**src/rtl/axi4_wr_resp_merge_pkg.sv**
```systemverilog
// rtl/axi4_wr_resp_merge_pkg.sv - shared response types and merge helpers
package axi4_wr_resp_merge_pkg;

  typedef enum logic [1:0] {
    OKAY   = 2'b00,
    EXOKAY = 2'b01,
    SLVERR = 2'b10,
    DECERR = 2'b11
  } axi_resp_e;

  // Running summary of the sub-burst responses seen so far.
  typedef struct packed {
    logic any_dec;
    logic any_slv;
    logic all_ex;
  } resp_acc_t;

  // Neutral accumulator: nothing bad seen yet, every response so far exclusive.
  localparam resp_acc_t ACC_INIT = '{any_dec: 1'b0, any_slv: 1'b0, all_ex: 1'b1};

  function automatic resp_acc_t acc_update(input resp_acc_t acc, input axi_resp_e r);
    resp_acc_t nxt;
    nxt.any_dec = acc.any_dec | (r == DECERR);
    nxt.any_slv = acc.any_slv | (r == SLVERR);
    nxt.all_ex  = acc.all_ex  & (r == EXOKAY);
    return nxt;
  endfunction

  // Error severity wins; exclusive only survives if every sub-burst was exclusive.
  function automatic axi_resp_e merge_resp(input resp_acc_t acc);
    if (acc.any_dec)      return DECERR;
    else if (acc.any_slv) return SLVERR;
    else if (acc.all_ex)  return EXOKAY;
    else                  return OKAY;
  endfunction

endpackage

```
**src/rtl/axi4_wr_merge_cmd_fifo.sv**
```systemverilog
// rtl/axi4_wr_merge_cmd_fifo.sv - long-burst descriptor FIFO with registered occupancy
module axi4_wr_merge_cmd_fifo #(
  parameter int WIDTH = 12,
  parameter int DEPTH = 4
) (
  input  logic             clk,
  input  logic             rst_n,
  input  logic             push_valid,
  output logic             push_ready,
  input  logic [WIDTH-1:0] push_data,
  input  logic             pop_req,
  output logic [WIDTH-1:0] pop_data,
  output logic             empty
);

  localparam int AW = $clog2(DEPTH);
  localparam int CW = AW + 1;

  logic [WIDTH-1:0] mem_q [DEPTH];
  logic [AW-1:0]    wr_ptr_q, wr_ptr_d;
  logic [AW-1:0]    rd_ptr_q, rd_ptr_d;
  logic [CW-1:0]    count_q, count_d;
  logic             ready_q, ready_d;
  logic             push_ok, pop_ok;

  // A full FIFO refuses a push even when a pop frees a slot in the same cycle.
  assign push_ok    = push_valid && ready_q;
  assign pop_ok     = pop_req && (count_q != '0);
  assign push_ready = ready_q;
  assign empty      = (count_q == '0);
  assign pop_data   = mem_q[rd_ptr_q];

  // Next pointers, occupancy and ready (ready is held low while in reset).
  always_comb begin
    wr_ptr_d = wr_ptr_q + AW'(push_ok);
    rd_ptr_d = rd_ptr_q + AW'(pop_ok);
    count_d  = count_q + CW'(push_ok) - CW'(pop_ok);
    ready_d  = (count_d != CW'(DEPTH));
  end

  // Control state register.
  always_ff @(posedge clk or negedge rst_n) begin
    if (!rst_n) begin
      wr_ptr_q <= '0;
      rd_ptr_q <= '0;
      count_q  <= '0;
      ready_q  <= 1'b0;
    end else begin
      wr_ptr_q <= wr_ptr_d;
      rd_ptr_q <= rd_ptr_d;
      count_q  <= count_d;
      ready_q  <= ready_d;
    end
  end

  // Storage array; contents are meaningless while empty, so no reset.
  always_ff @(posedge clk) begin
    if (push_ok) mem_q[wr_ptr_q] <= push_data;
  end

endmodule

```
**src/rtl/axi4_wr_resp_merge.sv**
```systemverilog
// rtl/axi4_wr_resp_merge.sv - merges N sub-burst B responses into one B per long burst
module axi4_wr_resp_merge
  import axi4_wr_resp_merge_pkg::*;
#(
  parameter int IDSIZE = 4,
  parameter int CNT_W  = 8,
  parameter int DEPTH  = 4
) (
  input  logic              axi_aclk,
  input  logic              axi_aresetn,
  input  logic              cmd_valid,
  output logic              cmd_ready,
  input  logic [IDSIZE-1:0] cmd_id,
  input  logic [CNT_W-1:0]  cmd_num,
  input  logic              sub_bvalid,
  output logic              sub_bready,
  input  logic [IDSIZE-1:0] sub_bid,
  input  logic [1:0]        sub_bresp,
  output logic              bvalid,
  input  logic              bready,
  output logic [IDSIZE-1:0] bid,
  output logic [1:0]        bresp,
  output logic              err_id_mis
);

  typedef enum logic [1:0] {IDLE, COLLECT, EMIT} state_e;

  state_e            state_q, state_d;
  logic [IDSIZE-1:0] cur_id_q, cur_id_d;
  logic [CNT_W-1:0]  remain_q, remain_d;
  resp_acc_t         acc_q, acc_d;
  logic              sub_bready_q, sub_bready_d;
  logic              bvalid_q, bvalid_d;
  logic [IDSIZE-1:0] bid_q, bid_d;
  axi_resp_e         bresp_q, bresp_d;
  logic              err_q, err_d;

  logic              fifo_empty, pop, beat;
  logic [IDSIZE-1:0] head_id;
  logic [CNT_W-1:0]  head_num;

  axi4_wr_merge_cmd_fifo #(
    .WIDTH (IDSIZE + CNT_W),
    .DEPTH (DEPTH)
  ) u_cmd_fifo (
    .clk        (axi_aclk),
    .rst_n      (axi_aresetn),
    .push_valid (cmd_valid),
    .push_ready (cmd_ready),
    .push_data  ({cmd_id, cmd_num}),
    .pop_req    (pop),
    .pop_data   ({head_id, head_num}),
    .empty      (fifo_empty)
  );

  assign pop  = (state_q == IDLE) && !fifo_empty;
  assign beat = (state_q == COLLECT) && sub_bvalid && sub_bready_q;

  assign sub_bready = sub_bready_q;
  assign bvalid     = bvalid_q;
  assign bid        = bid_q;
  assign bresp      = bresp_q;
  assign err_id_mis = err_q;

  // Next-state and registered-output decode for the merge FSM.
  always_comb begin
    state_d      = state_q;
    cur_id_d     = cur_id_q;
    remain_d     = remain_q;
    acc_d        = acc_q;
    sub_bready_d = sub_bready_q;
    bvalid_d     = bvalid_q;
    bid_d        = bid_q;
    bresp_d      = bresp_q;
    err_d        = 1'b0;
    case (state_q)
      IDLE: begin
        if (pop) begin
          cur_id_d     = head_id;
          remain_d     = (head_num == '0) ? CNT_W'(1) : head_num;
          acc_d        = ACC_INIT;
          sub_bready_d = 1'b1;
          state_d      = COLLECT;
        end
      end
      COLLECT: begin
        if (beat) begin
          acc_d    = acc_update(acc_q, axi_resp_e'(sub_bresp));
          remain_d = remain_q - CNT_W'(1);
          err_d    = (sub_bid != cur_id_q);
          if (remain_q == CNT_W'(1)) begin
            sub_bready_d = 1'b0;
            bvalid_d     = 1'b1;
            bid_d        = cur_id_q;
            bresp_d      = merge_resp(acc_d);
            state_d      = EMIT;
          end
        end
      end
      EMIT: begin
        if (bready) begin
          bvalid_d = 1'b0;
          state_d  = IDLE;
        end
      end
      default: state_d = IDLE;
    endcase
  end

  // FSM state, burst context and registered outputs.
  always_ff @(posedge axi_aclk or negedge axi_aresetn) begin
    if (!axi_aresetn) begin
      state_q      <= IDLE;
      cur_id_q     <= '0;
      remain_q     <= '0;
      acc_q        <= ACC_INIT;
      sub_bready_q <= 1'b0;
      bvalid_q     <= 1'b0;
      bid_q        <= '0;
      bresp_q      <= OKAY;
      err_q        <= 1'b0;
    end else begin
      state_q      <= state_d;
      cur_id_q     <= cur_id_d;
      remain_q     <= remain_d;
      acc_q        <= acc_d;
      sub_bready_q <= sub_bready_d;
      bvalid_q     <= bvalid_d;
      bid_q        <= bid_d;
      bresp_q      <= bresp_d;
      err_q        <= err_d;
    end
  end

endmodule

```
**config.mk**
```make
export PLATFORM = ihp-sg13g2
export DESIGN_NAME = axi4_wr_resp_merge
export DESIGN_NICKNAME = d
export VERILOG_FILES = /design/src/rtl/axi4_wr_resp_merge_pkg.sv /design/src/rtl/axi4_wr_merge_cmd_fifo.sv /design/src/rtl/axi4_wr_resp_merge.sv
export SDC_FILE = /design/constraint.sdc
export NUM_CORES = 1
export LEC_CHECK = 0
export ABC_AREA = 1
export ABC_CLOCK_PERIOD_IN_PS = 900
export BUFFER_PORTS_ARGS = -buffer_cell sg13g2_buf_2
export CAP_MARGIN = 5
export CORE_UTILIZATION = 35
export CTS_BUF_LIST = sg13g2_buf_4 sg13g2_buf_8 sg13g2_buf_16
export CTS_CLUSTER_SIZE = 8
export DETAILED_ROUTE_END_ITERATION = 7
export SLEW_MARGIN = 10
export SYNTH_ARGS = -nofsm -noshare
export SYNTH_HDL_FRONTEND = slang
export SYNTH_SLANG_ARGS = --single-unit
```
**constraint.sdc**
```tcl
create_clock -name axi_aclk -period 0.9 [get_ports axi_aclk]
set_input_delay 0.09 -clock axi_aclk [delete_from_list [all_inputs] [get_ports axi_aclk]]
set_output_delay 0.09 -clock axi_aclk [all_outputs]
set_load 0.005 [all_outputs]
```
**ihp-sg13g2_excerpts/config.mk**
```make
# From ihp-sg13g2/config.mk (excerpt)
# The design's config.mk overrides what is set with ?=.
export DONT_USE_CELLS += \
sg13g2_lgcp_1 \
sg13g2_sighold \
sg13g2_slgcp_1 \
sg13g2_dfrbp_2
export CORE_MARGIN ?= 17.5
export PLACE_DENSITY ?= 0.65
export MIN_ROUTING_LAYER    ?= Metal2
export MAX_ROUTING_LAYER    ?= Metal5
```
**ihp-sg13g2_excerpts/tech.lef**
```lef
# From ihp-sg13g2/lef/sg13g2_tech.lef (excerpt)
LAYER Metal2
  TYPE ROUTING ;
  DIRECTION VERTICAL ;
  PITCH 0.48 ;
  WIDTH 0.20 ;
END Metal2
LAYER Metal3
  TYPE ROUTING ;
  DIRECTION HORIZONTAL ;
  PITCH 0.42 ;
  WIDTH 0.20 ;
END Metal3
LAYER Metal4
  TYPE ROUTING ;
  DIRECTION VERTICAL ;
  PITCH 0.48 ;
  WIDTH 0.20 ;
END Metal4
LAYER Metal5
  TYPE ROUTING ;
  DIRECTION HORIZONTAL ;
  PITCH 0.42 ;
  WIDTH 0.20 ;
END Metal5
# From ihp-sg13g2/lef/sg13g2_stdcell.lef (excerpt)
SITE CoreSite
  CLASS CORE ;
  SIZE 0.48 BY 3.78 ;
END CoreSite
```
**ihp-sg13g2_excerpts/setRC.tcl**
```tcl
# From ihp-sg13g2/setRC.tcl (excerpt)
# kohm/um and pF/um, for estimates until the routed wires are extracted.
set_layer_rc -layer Metal2 -resistance 2.53519E-03 -capacitance 1.69121E-04
set_layer_rc -layer Metal3 -resistance 1.54329E-03 -capacitance 1.82832E-04
set_layer_rc -layer Metal4 -resistance 6.31424E-04 -capacitance 1.66454E-04
set_layer_rc -layer Metal5 -resistance 6.84051E-04 -capacitance 8.57431E-05
set_wire_rc -signal -resistance 2.07259E-03 -capacitance 1.73072E-04
set_wire_rc -clock -resistance 2.48603E-03 -capacitance 1.44812E-04
```
**ihp-sg13g2_excerpts/cells.lib**
```liberty
/* An excerpt, not the whole library; the values are those that the flow read. It holds, for a
   selection of cell families, the type with the most instances after synthesis (run 1). It also
   covers part of the worst setup path after layout (run 1). Delay tables are given for some arcs of
   that path, cut to the rows and columns near its slews and loads. The other tables are samples,
   cut to their first index points. Everything else is left out. */
/* ihp-sg13g2/lib/sg13g2_stdcell_typ_1p20V_25C.lib */
library (sg13g2_stdcell_typ_1p20V_25C) {
  delay_model : table_lookup;
  capacitive_load_unit (1,pf);
  leakage_power_unit : "1pW";
  time_unit : "1ns";
  voltage_unit : "1V";
  nom_temperature : 25;
  nom_voltage : 1.2;
  operating_conditions (sg13g2_stdcell_typ_1p20V_25C) {
    process : 1;
    temperature : 25;
    voltage : 1.2;
  }
  lu_table_template (TIMING_DELAY_7x7ds1) {
    variable_1 : input_net_transition;
    variable_2 : total_output_net_capacitance;
  }
  power_lut_template (passive_POWER_7x1ds1) {
    variable_1 : input_transition_time;
  }
  cell (sg13g2_dfrbpq_1) {
    area : 48.9888;
    cell_leakage_power : 510.516;
    pin (Q) {
      direction : "output";
      function : "IQ";
    }
    pin (CLK) {
      direction : "input";
      capacitance : 0.00276968;
      rise_capacitance : 0.00296935;
      fall_capacitance : 0.00253673;
      internal_power () {
        rise_power (passive_POWER_7x1ds1) {
          index_1 ("0.0186, 0.0966");
          values ( \
            "0.0110468, 0.0106605" \
          );
        }
      }
    }
    pin (D) {
      direction : "input";
      capacitance : 0.00141962;
      rise_capacitance : 0.00140953;
      fall_capacitance : 0.00142972;
    }
    pin (RESET_B) {
      direction : "input";
      capacitance : 0.00508666;
      rise_capacitance : 0.00509659;
      fall_capacitance : 0.00507838;
    }
    ff (IQ,IQN) {
      clear : "RESET_B'";
      clocked_on : "CLK";
      next_state : "D";
    }
  }
  cell (sg13g2_dfrbpq_2) {
    area : 50.8032;
    pin (Q) {
      direction : "output";
      function : "IQ";
      timing () {
        related_pin : "CLK";
        timing_sense : non_unate;
        timing_type : rising_edge;
        cell_rise (TIMING_DELAY_7x7ds1) {
          index_1 ("0.0186, 0.0966, 0.174");
          index_2 ("0.001, 0.0468");
          values ( \
            "0.167479, 0.239245", \
            "0.205028, 0.276785", \
            "0.230715, 0.302456" \
          );
        }
      }
    }
    pin (CLK) {
      direction : "input";
      capacitance : 0.00277906;
      rise_capacitance : 0.00297907;
      fall_capacitance : 0.00254571;
    }
    pin (D) {
      direction : "input";
      capacitance : 0.00142328;
      rise_capacitance : 0.00141333;
      fall_capacitance : 0.00143324;
    }
    pin (RESET_B) {
      direction : "input";
      capacitance : 0.00513072;
      rise_capacitance : 0.00514108;
      fall_capacitance : 0.00512209;
    }
    ff (IQ,IQN) {
      clear : "RESET_B'";
      clocked_on : "CLK";
      next_state : "D";
    }
  }
  cell (sg13g2_inv_4) {
    area : 10.8864;
    pin (Y) {
      direction : "output";
      function : "!(A)";
      timing () {
        related_pin : "A";
        timing_sense : negative_unate;
        timing_type : combinational;
        cell_fall (TIMING_DELAY_7x7ds1) {
          index_1 ("0.0186, 0.0966");
          index_2 ("0.001, 0.0936");
          values ( \
            "0.0162646, 0.0721143", \
            "0.0319803, 0.117677" \
          );
        }
      }
    }
    pin (A) {
      direction : "input";
      capacitance : 0.0112211;
      rise_capacitance : 0.0114223;
      fall_capacitance : 0.0110198;
    }
  }
  cell (sg13g2_nand2_1) {
    area : 7.2576;
    cell_leakage_power : 81.2456;
    pin (Y) {
      direction : "output";
      function : "!(A*B)";
    }
    pin (A) {
      direction : "input";
      capacitance : 0.00288593;
      rise_capacitance : 0.00292764;
      fall_capacitance : 0.00284422;
    }
    pin (B) {
      direction : "input";
      capacitance : 0.00297812;
      rise_capacitance : 0.00309603;
      fall_capacitance : 0.0028602;
    }
  }
  cell (sg13g2_nand2_2) {
    area : 10.8864;
    pin (Y) {
      direction : "output";
      function : "!(A*B)";
      timing () {
        related_pin : "A";
        timing_sense : negative_unate;
        timing_type : combinational;
        cell_rise (TIMING_DELAY_7x7ds1) {
          index_1 ("0.0186, 0.0966");
          index_2 ("0.001, 0.0468");
          values ( \
            "0.0204448, 0.0866931", \
            "0.0389719, 0.129352" \
          );
        }
      }
    }
    pin (A) {
      direction : "input";
      capacitance : 0.00559162;
      rise_capacitance : 0.00568422;
      fall_capacitance : 0.00549903;
    }
    pin (B) {
      direction : "input";
      capacitance : 0.00571313;
      rise_capacitance : 0.00595231;
      fall_capacitance : 0.00547395;
    }
  }
  cell (sg13g2_nor2_2) {
    area : 10.8864;
    pin (Y) {
      direction : "output";
      function : "!(A+B)";
      timing () {
        related_pin : "B";
        timing_sense : negative_unate;
        timing_type : combinational;
        cell_rise (TIMING_DELAY_7x7ds1) {
          index_1 ("0.0186, 0.0966");
          index_2 ("0.001, 0.0234");
          values ( \
            "0.0310609, 0.0993172", \
            "0.0515849, 0.133242" \
          );
        }
      }
    }
    pin (A) {
      direction : "input";
      capacitance : 0.00580332;
      rise_capacitance : 0.0057576;
      fall_capacitance : 0.00584904;
    }
    pin (B) {
      direction : "input";
      capacitance : 0.00560432;
      rise_capacitance : 0.00575112;
      fall_capacitance : 0.00545751;
    }
  }
  cell (sg13g2_o21ai_1) {
    area : 9.072;
    cell_leakage_power : 126.64;
    pin (Y) {
      direction : "output";
      function : "!((A1+A2)*B1)";
    }
    pin (A1) {
      direction : "input";
      capacitance : 0.00337155;
      rise_capacitance : 0.00346418;
      fall_capacitance : 0.00327892;
    }
    pin (A2) {
      direction : "input";
      capacitance : 0.0033406;
      rise_capacitance : 0.00352754;
      fall_capacitance : 0.00315366;
    }
    pin (B1) {
      direction : "input";
      capacitance : 0.00320963;
      rise_capacitance : 0.00329962;
      fall_capacitance : 0.00311964;
    }
  }
}
```
# Word level (Yosys, flattened, before mapping)
# Memories as Yosys holds them, arrays and structs flattened.
# Index checks and enable logic that the tools add are counted.
[totals]
inputBits = 23
mem_bits_rw = 48
romBits = 0
output_inout_bits = 10
register_bits = 34
latch_bits = 0
n_memories = 1
[op_classes]
n_mul = 0
magnitude_cmp = 0
n_div = 0
reduce_logical = 18
muxes = 27
n_bitwise = 3
addsub = 5
n_shift = 0
n_eq_ne = 12
[memory_table]
columns = ["name", "words", "width", "rd", "rd_ports_with_merged_regs", "wr", "line", "text"]
rows = [
  ["u_cmd_fifo.mem_q", 4, 12, 1, 0, 1, "axi4_wr_merge_cmd_fifo.sv:19", "logic [WIDTH-1:0] mem_q [DEPTH];"],
]
[op_table]
columns = ["cell", "count"]
rows = [
  ["2-to-1 mux 8 bit", 3],
  ["case mux 8 bit (2 select lines)", 1],
  ["2-to-1 mux 2 bit", 6],
  ["AND reduction 4 bit", 3],
  ["2-to-1 mux 1 bit", 11],
  ["== test 8 x 1 -> 1 bit (second input constant)", 1],
  ["zero test 8 bit", 1],
  ["subtractor 8 x 1 -> 8 bit (second input constant)", 1],
  ["== test 2 bit (second input constant)", 3],
  ["2-to-1 mux 3 bit", 2],
  ["case mux 2 bit (3 select lines)", 1],
  ["case mux 3 bit (2 select lines)", 1],
  ["AND reduction 3 bit", 2],
  ["logical AND 1 bit", 5],
  ["adder 2 x 1 -> 2 bit", 2],
  ["== test 2 x 1 -> 1 bit (second input constant)", 2],
  ["!= test 2 x 1 -> 1 bit (second input constant)", 2],
  ["!= test 2 bit (second input constant)", 2],
  ["!= test 4 bit", 1],
  ["case mux 1 bit (2 select lines)", 2],
  ["nonzero test 2 bit", 2],
  ["adder 3 x 1 -> 3 bit", 1],
  ["zero test 3 bit", 1],
  ["!= test 3 bit (second input constant)", 1],
  ["other kinds (7)", 8],
]

# Logic depth before layout (Yosys ltp)
# Gate-level depths: netlist (run 1).
[logic_depth]
ltp_word = 6
depth_mapped = 11
ltp_nobuf = 10

# By module
# A second synthesis (run 1) with hierarchy kept.
[unflattened]
hier_cells = 433
hier_area_um2 = 7024.8
[by_module_without_submodules]
columns = ["module", "seq_area_each_um2", "cells_each", "area_per_inst_um2", "n_inst"]
rows = [
  ["axi4_wr_merge_cmd_fifo", 2743.4, 277, 4604.5, 1],
  ["axi4_wr_resp_merge", 1273.7, 156, 2420.3, 1],
]

# Least setup slack after synthesis (run 1)
# No wires, ideal clock.
[synth_timing]
path_type = "flip-flop to flip-flop"
start = "reg state_q[0]"
end = "reg u_cmd_fifo.ready_q (netlist: u_cmd_fifo.push_ready)"
arrival_time_ns = 0.806
path_stages_with_launch = 9
synth_period_minus_slack_ns = 0.924
required_ns = 0.782
setup_time_ns = 0.118
setup_slack_ns = -0.024
path_buffers = 0
cell_sequence = "dfrbpq_1 -> nor2_2 -> nand3_1 -> xnor2_1 -> nand2_1 -> nand2_1 -> nand2_1 -> nand2_2 -> nand2_2"
[synth_between]
elab_chain_len = 5
[synth_rtl]
columns = ["element", "line", "text"]
rows = [
  ["from (decl)", "axi4_wr_resp_merge.sv:28", "state_e state_q, state_d;"],
  ["from (signal assigned)", "axi4_wr_resp_merge.sv:123", "state_q <= state_d;"],
  ["zero test 2 bit", "axi4_wr_resp_merge.sv:56", "assign pop = (state_q == IDLE) && !fifo_empty;"],
  ["logical AND 1 bit", "axi4_wr_resp_merge.sv:56", ""],
  ["logical AND 1 bit", "axi4_wr_merge_cmd_fifo.sv:28", "assign pop_ok = pop_req && (count_q != '0);"],
  ["subtractor 3 x 1 -> 3 bit", "axi4_wr_merge_cmd_fifo.sv:37", "count_d = count_q + CW'(push_ok) - CW'(pop_ok);"],
  ["net u_cmd_fifo.count_d[2]", "axi4_wr_merge_cmd_fifo.sv:22", "logic [CW-1:0] count_q, count_d;"],
  ["!= test 3 bit", "axi4_wr_merge_cmd_fifo.sv:38", "ready_d = (count_d != CW'(DEPTH));"],
  ["net u_cmd_fifo.ready_d", "axi4_wr_merge_cmd_fifo.sv:23", "logic ready_q, ready_d;"],
  ["to (signal assigned)", "axi4_wr_merge_cmd_fifo.sv:52", "ready_q <= ready_d;"],
  ["to (decl)", "axi4_wr_merge_cmd_fifo.sv:23", ""],
]
# The timed path passes the listed nets, and every way through them passes these cells.
# A chain may end at the register's enable or synchronous reset.

# Worst setup path in the final report (run 1)
[layout_timing]
start = "reg u_cmd_fifo.rd_ptr_q[0]"
end = "reg remain_q[0]"
[layout_between]
elab_chain_len = 5
[layout_rtl]
columns = ["element", "line", "text"]
rows = [
  ["from (decl)", "axi4_wr_merge_cmd_fifo.sv:21", "logic [AW-1:0] rd_ptr_q, rd_ptr_d;"],
  ["from (signal assigned)", "axi4_wr_merge_cmd_fifo.sv:50", "rd_ptr_q <= rd_ptr_d;"],
  ["memory (4 x 12 bit) *", "--", ""],
  ["zero test 8 bit", "axi4_wr_resp_merge.sv:80", "remain_d = (head_num == '0) ? CNT_W'(1) : head_num;"],
  ["2-to-1 mux 8 bit *", "axi4_wr_resp_merge.sv:80", ""],
  ["2-to-1 mux 8 bit *", "axi4_wr_resp_merge.sv:78", "if (pop) begin"],
  ["case mux 8 bit (2 select lines) *", "axi4_wr_resp_merge.sv:76", "case (state_q)"],
  ["to (signal assigned)", "axi4_wr_resp_merge.sv:125", "remain_q <= remain_d;"],
  ["to (decl)", "axi4_wr_resp_merge.sv:30", "logic [CNT_W-1:0] remain_q, remain_d;"],
]
# Mark *: on every way between the ends. The rest lies on a longest branch, timed or not. The select of a mux whose other input is x is not followed.

# The excerpt's cells in the synthesized netlist (run 1)
[synth_cells_by_type]
columns = ["cell_type", "count", "area_um2"]
rows = [
  ["nand2_1", 120, 870.9],
  ["dfrbpq_1", 82, 4017.1],
  ["o21ai_1", 76, 689.5],
  ["nand2_2", 6, 65.3],
  ["nor2_2", 5, 54.4],
  ["inv_4", 2, 21.8],
  ["other types (20)", 160, 1349.8],
  ["all cells", 451, 7068.8],
]

# Slew, load and delay along the final worst setup path (run 1)
# Extracted parasitics: loads include the wires, and delays are computed at the effective capacitance, not at the whole load.
[layout_path_start]
path_type = "flip-flop to flip-flop"
launch_clock_arrival_ns = 0.2933
[layout_arcs]
columns = ["cell_type", "pins", "edges", "input_wire_delay_ns", "in_slew_ns", "load_cap_pF", "cell_delay_ns", "out_arrival_ns"]
rows = [
  ["dfrbpq_2", "CLK->Q", "rise->rise", 0.0000, 0.0285, 0.0339, 0.2236, 0.5169],
  ["inv_4", "A->Y", "rise->fall", 0.0002, 0.0792, 0.0286, 0.0520, 0.5691],
  ["buf_8", "A->X", "fall->fall", 0.0001, 0.0372, 0.0371, 0.0846, 0.6538],
  ["nand2_1", "A->Y", "fall->rise", 0.0001, 0.0290, 0.0087, 0.0484, 0.7023],
  ["nand3_1", "A->Y", "rise->fall", 0.0001, 0.0508, 0.0096, 0.1085, 0.8109],
  ["nand2_1", "A->Y", "fall->rise", 0.0002, 0.1026, 0.0109, 0.0832, 0.8942],
  ["nand2_1", "B->Y", "rise->fall", 0.0002, 0.0706, 0.0066, 0.0766, 0.9711],
  ["nor2_2", "B->Y", "fall->rise", 0.0001, 0.0523, 0.0076, 0.0617, 1.0328],
  ["nand2_2", "B->Y", "rise->fall", 0.0001, 0.0530, 0.0062, 0.0561, 1.0890],
  ["nand2_2", "A->Y", "fall->rise", 0.0001, 0.0400, 0.0068, 0.0348, 1.1238],
  ["nand2_2", "A->Y", "rise->fall", 0.0001, 0.0308, 0.0033, 0.0361, 1.1600],
  ["nand2_1", "A->Y", "fall->rise", 0.0000, 0.0281, 0.0027, 0.0303, 1.1904],
]
[layout_path_end]
arrival_time_ns = 1.1904
required_ns = 1.0786
setup_slack_ns = -0.1118

==> results of run 1 <==
tightest hold or removal path, cell delays in order:
cell	delay (ns)
buf_2	0.06
xnor2_1	0.08
a21oi_1	0.06
registers in the layout (all words and copies together), names as in the netlist:
name                   cells
acc_q                      3
bid                        4
bresp                      2
bvalid                     1
cur_id_q                   4
err_id_mis                 1
remain_q                   8
state_q                    2
sub_bready                 1
u_cmd_fifo.count_q         3
u_cmd_fifo.mem_q          48
u_cmd_fifo.push_ready      1
u_cmd_fifo.rd_ptr_q        2
u_cmd_fifo.wr_ptr_q        2
how the worst max path moves through the flow:
stage,slack [ns],cells past startpoint,end
after floorplan,-0.01,9,u_cmd_fifo.push_ready
after detailed placement,-0.08,8,remain_q[5]
after global placement,-0.05,9,remain_q[0]
after global routing,-0.15,11,remain_q[0]
final,-0.11,11,remain_q[0]
after CTS,-0.04,8,remain_q[5]
layout by cell type (no fill, tap or decap):
cell and instances:
a21o_1 3, buf_1 51, tiehi 48, buf_2 43, buf_16 18, nand2_2 29
nor2_1 13, o21ai_1 76, nand2b_1 1, inv_4 5, inv_2 5, a22oi_1 2
nor4_2 1, nand3_1 22, buf_8 19, nor2b_1 1, dlygate4sd3_1 1, nor3_1 3
buf_4 12, xor2_1 5, nand4_1 3, a21oi_1 12, dfrbpq_2 9, nand2_1 97
nor2_2 18, xnor2_1 6, inv_1 49, nor2b_2 2, dfrbpq_1 73, a21oi_2 12
report_power, final:
part | switching (mW) | internal [mW]
logic | 1.12 | 0.956
registers | 0.415 | 6.40
clock network | 1.21 | 2.70
total | 2.75 | 10.1
repair_timing:
item | in CTS | in global routing
gates resized for setup | 19 | 82
setup buffers | 6 | 16
hold buffers | 1 | 0
endpoints found under the hold margin | 1 | 0
setup endpoints to repair | 44 | 62
pin swaps | 5 | 27
area by class of cell:
class / count / area share [%]
clock buffers: 17 / 7.66
clock inverters: 14 / 0.779
inverters: 45 / 2.88
multi-input cells: 306 / 28.9
flip-flops and latches: 82 / 41.2
tie cells: 48 / 3.56
repair buffers: 127 / 15.0
per-stage QoR:
step | TNS (ns) | worst slack, ns
2_1_floorplan | -0.0117 | -0.0117
3_3_place_gp | -0.189 | -0.0483
3_5_place_dp | -0.756 | -0.0827
4_1_cts | -0.166 | -0.0351
5_1_grt | -2.64 | -0.152
6_report | -1.21 | -0.112
routing by layer:
| metal | GRT usage (%) | part of all wire [%] | vias to the layer above | routed length (um) |
|---|---|---|---|---|
| Metal5 | 0 | 0.19 | - | 25 |
| Metal4 | 0 | 3.0 | 2 | 392 |
| Metal3 | 9.08 | 41 | 66 | 5400 |
| Metal2 | 13.9 | 56 | 1485 | 7260 |
| Metal1 | - | - | 1846 | - |
cells by family after synthesis:
logic type	share of synthesized area (%)
AOI/OAI and AO/OA	13.8
and+or+nand+nor	21.0
DFF	56.8
xor gates and xnor gates	2.26
buffers and inverters	5.95
other	0.103
==> impl_metrics.toml, run 1 <==
[worst_setup_path]
critPathSlowestCell = "dfrbpq_2"
rr_worst_depth = 11
critPathBufInv = 2
critPathMostFrequentCell = "nand2_1"
cp_data_required_time_ns = 1.08
r2r_slack_ns = -0.11
crit_chain = "inv_4 -> buf_8 -> nand2_1 -> nand3_1 -> nand2_1 -> nand2_1 -> nor2_2 -> nand2_2 -> nand2_2 -> nand2_2 -> nand2_1"
worstSetupPathType = "flip-flop to flip-flop"
r2r_end = "remain_q[0]"
worstPathArrival_ns = 1.19
reg2reg_from = "u_cmd_fifo.rd_ptr_q[0]"
end_kind = "flip-flop"
slowest_delay_ns = 0.22
crit_family = "simple AND/OR/NAND/NOR gates"
crit_path_start_kind = "flip-flop"
path_max_fanout = 7
timing.critical_path.from = "u_cmd_fifo.rd_ptr_q[0]"

[yosys]
postSynthCellCount = 451
synth_ff_type = "dfrbpq_1"
synth_top_cell_by_area = "dfrbpq_1"
yosys_warnings = 1
avgSynthCellArea_um2 = 15.7
synthTopCellsByCount = "120 x nand2_1, 82 x dfrbpq_1, 76 x o21ai_1"
synth_top_area_share_pct = 56.8
ys_seq_elements = 82
synth_most_common_cell = "nand2_1"
yosysSeqAreaShare_pct = 56.8
synth.top_cells.by_area = "dfrbpq_1 57%, nand2_1 12%, o21ai_1 9.8%, inv_1 3.2%, a21oi_1 2.8%"
synth.distinct_cells = 26
synthesis.area_um2 = 7070

[sta]
final.setup.worst_slack_ns = -0.112
hold_viol = 0
setup_viol = 22
min_period_ns = 1.01
fanout_violations = 1
fin_crit_sh_pct = 112
tightestPinTransition_ns = 0.209
slew_viol_final = 0
fin_worst_skew_ns = 0.00525
slew_headroom_pct = 91.7
max_freq_mhz = 988
rsz0062_at_grt = "true"
hold_ws_ns = 0.0255

[cells_and_area]
regArea_um2 = 4030
stdcell_area_um2 = 9780
final_core_util_pct = 49.4
syn_to_final_growth_pct = 38.4
fin_cells = 639
final_layout_size_suffix_gt1_share_pct = 27.1
diodes = 0
multiInputGateArea_um2 = 2830
nFillCells = 1142
fin_nets = 650

[floorplan]
num_rows = 37
die_x_um = 177
initial_core_util_pct = 35.7
die_area_um2 = 31400
taps = 0
fp.dieH_um = 177
ios = 33
core_area_um2 = 19800

[route]
drt_iter0_drc = 105
postRouteAntennaNets = 0
post_drt_wl_per_cell_um = 20.5
via_per_inst = 5.32
via_count = 3399
wl_um = 13100
drc = 0
dr.pass1.iters = 4

[global_routing]
grt_pass1_wl_um = 20400
antenna_found_initial = 0
grt_overflow_total = 0
grt_start_max_net_pins = 17
grt_pass1_vias = 3458
grtUsageTotal_pct = 5.63

[placement]
io_buffers = 32
post_dp_cell_area_um2 = 8290
dp_hpwl_um = 9290
dp.cells = 591
place_congestion = 0.453

[hold_path]
hp-start = "sub_bid[3]"
min-delay-path-class = "primary input to flip-flop"
min_to = "err_id_mis"
whs_path_depth = 3

[status]
violations = "max-fanout violations, negative setup slack"
status = "finished, violations left"

[clock_network]
cts-buffers-inserted = 17
worstSkewPairLatency_ns = 0.29
cts_buffer_depth = 2
ctsRootBufferMaster = "buf_8"
clock-sinks = 82
htree_num_levels = 4
clkTransAtPathRegs_ns = 0.03
cts_tree = "built"

[power]
p_leak_nw = 697
peakVddDrop_mv = 19.5
power_mw = 12.8
power.density_nw_per_um2 = 1310

[flow_run]
cap_violations = 0
No activity file was read; power rests on OpenSTA's default activity.
==> inputs of run 2 (changes only) <==
--- a/config.mk
+++ b/config.mk
@@ -10,4 +10,5 @@
 export BUFFER_PORTS_ARGS = -buffer_cell sg13g2_buf_2
 export CAP_MARGIN = 5
+export CORE_MARGIN = 25
 export CORE_UTILIZATION = 35
 export CTS_BUF_LIST = sg13g2_buf_4 sg13g2_buf_8 sg13g2_buf_16
==> constraint.sdc (replaced) <==
create_clock -name axi_aclk -period 0.9 [get_ports axi_aclk]
set_input_delay 0.27 -clock axi_aclk [delete_from_list [all_inputs] [get_ports axi_aclk]]
set_output_delay 0.27 -clock axi_aclk [all_outputs]
set_load 0.005 [all_outputs]
==> run 2 against run 1 <==
The run still ends with max-fanout violations, negative setup slack unresolved. Non-clock buffer count decreased by 1. Total power decreased by 1.4%. Clock skew is 0.0050 ns higher. Maximum frequency is 3.5% higher. Setup slack improved by 0.035 ns. Die area is 18% higher. Sequential power decreased by 0.9%. First-iteration DRC count rose by 41%. Count of clock-buffer cells in the layout stayed put. Core utilization decreased by 0.54 points. Sequential share of layout area rose by 0.55 points.
==> impl_metrics.toml, run 2 (synthesis results as in run 1) <==
[route]
postRouteAntennaNets = 0
drt_iter0_drc = 148
via_per_inst = 5.18
via_count = 3305
dr.pass1.iters = 4
drc = 0
post_drt_wl_per_cell_um = 20.2
wl_um = 12900

[cells_and_area]
reg_top3 = "u_cmd_fifo.mem_q: 48 flops, remain_q: 8 flops"
largest_register_ffs = 48
fin_nets = 649
final_layout_size_suffix_gt1_share_pct = 28.1
layout_commonest_cell = "nand2_1"
syn_to_final_growth_pct = 36.9
diodes = 0
top_register = "u_cmd_fifo.mem_q"
final_cell_mix = "103 x nand2_1, 76 x o21ai_1, 68 x dfrbpq_1"
stdcell_area_um2 = 9670
nFillCells = 1162

[floorplan]
fp.dieH_um = 192
taps = 0
core_area_um2 = 19800
num_rows = 37
initial_core_util_pct = 35.7
ios = 33
die_area_um2 = 36900
die_x_um = 192

[sta]
hold_viol = 0
rsz0062_at_grt = "true"
fanout_violations = 1
slew_headroom_pct = 92.5
max_freq_mhz = 1020
min_period_ns = 0.977
final.setup.worst_slack_ns = -0.0772
fin_crit_sh_pct = 109
setup_viol = 13
fin_worst_skew_ns = 0.0102
slew_viol_final = 0
tightestPinTransition_ns = 0.187
hold_ws_ns = 0.120

[clock_network]
cts-buffers-inserted = 17
clkTransAtPathRegs_ns = 0.03
clock-sinks = 82
htree_num_levels = 4
cts_buffer_depth = 2
worstSkewPairLatency_ns = 0.30
cts_tree = "built"
ctsRootBufferMaster = "buf_8"

[power]
p_comb_share_pct = 15.7
p_switching_mw = 2.64
p_int_mw = 10.0
power_mw = 12.6
p_leak_nw = 695
pwr-share-clk_pct = 30.8
peakVddDrop_mv = 15.9
power.density_nw_per_um2 = 1310
pwr-share-seq_pct = 53.5
switching_share_pct = 20.9

[global_routing]
antenna_found_initial = 0
top_usage_layer = "Metal2"
grt_pass1_wl_um = 20700
metal4_usage_pct = 0
grt_start_max_net_pins = 17
metal2_usage_pct = 12.2
grt_util_metal3_pct = 7.73
grt_pass1_vias = 3562
grt_overflow_total = 0
grtUsageTotal_pct = 4.87

[worst_setup_path]
path_max_fanout = 3
crit_path_start_kind = "flip-flop"
r2r_slack_ns = -0.08
end_kind = "flip-flop"
worstPathArrival_ns = 1.15
worstSetupPathType = "flip-flop to flip-flop"
cp_data_required_time_ns = 1.07

[placement]
post_dp_cell_area_um2 = 8440
post-place-ws_ns = -0.176
place_congestion = 0.487
dp_hpwl_um = 9670
io_buffers = 32

[flow_run]
cap_violations = 0

[hold_path]
min-delay-path-class = "primary input to flip-flop"

[status]
violations = "max-fanout violations, negative setup slack"
status = "finished, violations left"
==> run 2: final timing paths <==
check,from,end,cells past startpoint
max in group asynchronous,axi_aresetn,cur_id_q[0],2
min reg2reg,bvalid,bvalid,2
max reg2reg,remain_q[2],remain_q[5],8
min in group asynchronous,axi_aresetn,acc_q[2],1
min,bready,bvalid,2
max,remain_q[2],remain_q[5],8
==> run 2: worst max-delay path, cell delays in order (launching register included) <==
cell and delay [ns]:
dfrbpq_2 0.18, nor2_2 0.09, nand3_1 0.14, nor2_2 0.10, inv_2 0.04, buf_2 0.07, a21oi_2 0.09, nand3_1 0.09
o21ai_1 0.05
==> run 2: stage by stage <==
step,std cells,setup TNS [ns],utilization [%]
CTS,633,-0.211,47.6
finish,638,-0.392,48.9
global route,638,-3.36,48.9
detailed placement,597,-7.80,42.6
floorplan,498,-0.515,-
global placement,597,-6.68,42.6
==> run 2: power by group through the flow <==
stage | logic [mW] | registers [mW] | clock network (mW)
2_1_floorplan | 1.23 | 6.69 | 0
3_3_place_gp | 1.78 | 6.77 | 0
3_5_place_dp | 1.85 | 6.79 | 0
4_1_cts | 1.94 | 6.77 | 3.95
5_1_grt | 2.25 | 6.84 | 4.12
6_report | 1.98 | 6.76 | 3.90
==> run 2: repair_timing <==
action / in CTS / in global routing
setup buffers: 6 / 6
hold buffers: 0 / 0
pin swaps: 12 / 27
resized for setup: 34 / 50
setup endpoints to repair: 59 / 78
==> run 2: per-layer routing <==
metal   share of wire [%]  vias up  wire (um)
Metal5               0.12        -         16
Metal4                1.1        4        138
Metal3                 42       35       5420
Metal2                 57     1428       7330
Metal1                  -     1838          -
==> run 2: area by class of cell <==
cell class | count | area, um2 | area share, %
Sequential cell | 82 | 4040 | 41.8
Multi-Input combinational cell | 306 | 2830 | 29.3
Timing Repair Buffer | 126 | 1350 | 14.0
Clock buffer | 17 | 749 | 7.75
Tie cell | 48 | 348 | 3.60
Inverter | 45 | 274 | 2.83
Clock inverter | 14 | 76.2 | 0.788
==> inputs of run 3 (changes only) <==
CORE_UTILIZATION = 53   (was 35)
PLACE_DENSITY = 0.77   (was not set)
==> run 3 against run 2 <==
The run still ends with max-fanout violations, negative setup slack unresolved. Sequential share of layout area down 3.3 points. Wire length up 44%. Largest power group unchanged. Combinational power up 48%. Final cell count up 4.5%. Cell area up 8.6%. Total power up 9.4%. Via count up 24%. Highest routed layer unchanged.
==> impl_metrics.toml, run 3 (synthesis results as in run 1) <==
[status]
status = "finished, violations left"
violations = "max-fanout violations, negative setup slack"

[cells_and_area]
diodes = 0
syn_to_final_growth_pct = 48.6
largest_register_ffs = 48
final_cell_mix = "90 x nand2_1, 76 x o21ai_1, 73 x buf_1"
fin_cells = 667
top_register = "u_cmd_fifo.mem_q"
reg_top3 = "u_cmd_fifo.mem_q: 48 flops, remain_q: 8 flops"
layout_commonest_cell = "nand2_1"
final_layout_size_suffix_gt1_share_pct = 30.0
fin_nets = 678

[worst_setup_path]
worstSetupPathType = "flip-flop to flip-flop"
cp_data_required_time_ns = 1.25
path_max_fanout = 4
reg2reg_from = "state_q[0]"
r2r_end = "u_cmd_fifo.push_ready"
crit_path_start_kind = "flip-flop"
end_kind = "flip-flop"
rr_worst_depth = 8
r2r_slack_ns = -0.24
worstPathArrival_ns = 1.49

[floorplan]
num_rows = 30
fp.dieH_um = 165
initial_core_util_pct = 54.3
die_x_um = 165
ios = 33
core_area_um2 = 13000
taps = 0
die_area_um2 = 27400

[route]
dr_wl_metal3_um = 6600
post_drt_wl_per_cell_um = 27.8
metal2_length_um = 9940
drt_iter0_drc = 448
metal4_length_um = 1990
postRouteAntennaNets = 0
dr.pass1.iters = 5
via_count = 4105
wl_um = 18500
via_per_inst = 6.15
drc = 0

[power]
peakVddDrop_mv = 16.8
power.density_nw_per_um2 = 1320
power_mw = 13.8
p_leak_nw = 273

[sta]
hold_viol = 0
tightestPinTransition_ns = 0.336
hold_ws_ns = 0.0376
fin_worst_skew_ns = 0.00944
max_freq_mhz = 879
slew_headroom_pct = 86.6
fin_crit_sh_pct = 126
slew_viol_final = 0
final.setup.tns_ns = -6.90
final.setup.worst_slack_ns = -0.237
setup_viol = 86
fanout_violations = 1
min_period_ns = 1.14
rsz0062_at_grt = "true"

[global_routing]
grt_overflow_total = 0
grt_start_max_net_pins = 17
grt_pass1_wl_um = 22900
grtUsageTotal_pct = 7.49
grt_pass1_vias = 3677
antenna_found_initial = 0

[hold_path]
min-delay-path-class = "primary input to async pin"

[flow_run]
cap_violations = 0

[clock_network]
clkTransAtPathRegs_ns = 0.04
cts-buffers-inserted = 17
htree_num_levels = 4
cts_tree = "built"
ctsRootBufferMaster = "buf_4"
worstSkewPairLatency_ns = 0.47
clock-sinks = 82
cts_buffer_depth = 2

[placement]
dp_hpwl_um = 9850
place_congestion = 0.475
dp.cells = 594
io_buffers = 32
post-place-ws_ns = -0.176
run 3: changes by cell type in the layout (fill, tap and decap cells not counted), moves of 2 or more:
cell / before / now
buf_1: 49 / 73
buf_16: 16 / 31
nand2_1: 103 / 90
nand2_2: 23 / 36
buf_4: 12 / 4
buf_2: 49 / 43
buf_8: 17 / 19
dlygate4sd3_1: 0 / 2
nor2_1: 13 / 11
nor2_2: 18 / 20
run 3: per-layer routing:
metal | track usage [%] | up-vias | part of all wire (%)
Metal1 | - | 1905 | -
Metal2 | 20.1 | 1928 | 54
Metal3 | 10.8 | 268 | 36
Metal4 | 0.202 | 4 | 11
Metal5 | 0 | - | 0.043
run 3: report_power, final:
part | switching, mW | internal [mW]
clock network | 1.29 | 2.77
registers | 0.462 | 6.38
logic | 1.47 | 1.46
total | 3.22 | 10.6
run 3: metrics by stage:
stage	instance area [um2]	util (%)
2_1_floorplan	7420	-
3_3_place_gp	8390	64.5
3_5_place_dp	8390	64.5
4_1_cts	9590	73.7
5_1_grt	10500	80.8
6_report	10500	80.8
run 3: cell type report:
class                   instances  area, um2
clock buffers                  17        740
clock inverters                14       76.2
fillers                       409       2500
inverters                      45        279
multi-input cells             306       2890
flip-flops and latches         82       4040
tie cells                      48        348
repair buffers                155       2120
run 3: critical path: stages, from the launching register on:
cell and delay (ns):
dfrbpq_2 0.21, nor2_2 0.08, nand3_1 0.10, buf_4 0.10
xnor2_1 0.13, buf_1 0.12, xor2_1 0.16, nor2_2 0.07
nand2_2 0.04
run 3: how the worst max path moves through the flow:
stage | endpoint | slack [ns] | from
global placement | u_cmd_fifo.mem_q[1][10] | -0.12 | cmd_valid
global route | u_cmd_fifo.push_ready | -0.37 | state_q[0]
CTS | sub_bready | -0.20 | sub_bready
detailed placement | u_cmd_fifo.mem_q[3][2] | -0.18 | cmd_valid
floorplan | u_cmd_fifo.mem_q[1][10] | -0.02 | cmd_valid
finish | u_cmd_fifo.push_ready | -0.24 | state_q[0]
run 3: what timing repair did:
action                                  4_1_cts  5_1_grt
endpoints found under the setup margin       59       85
pin swaps                                    19       34
hold buffers                                  2        1
hold endpoints to repair                      3        1
resized for setup                            51       91
setup buffers                                21       24
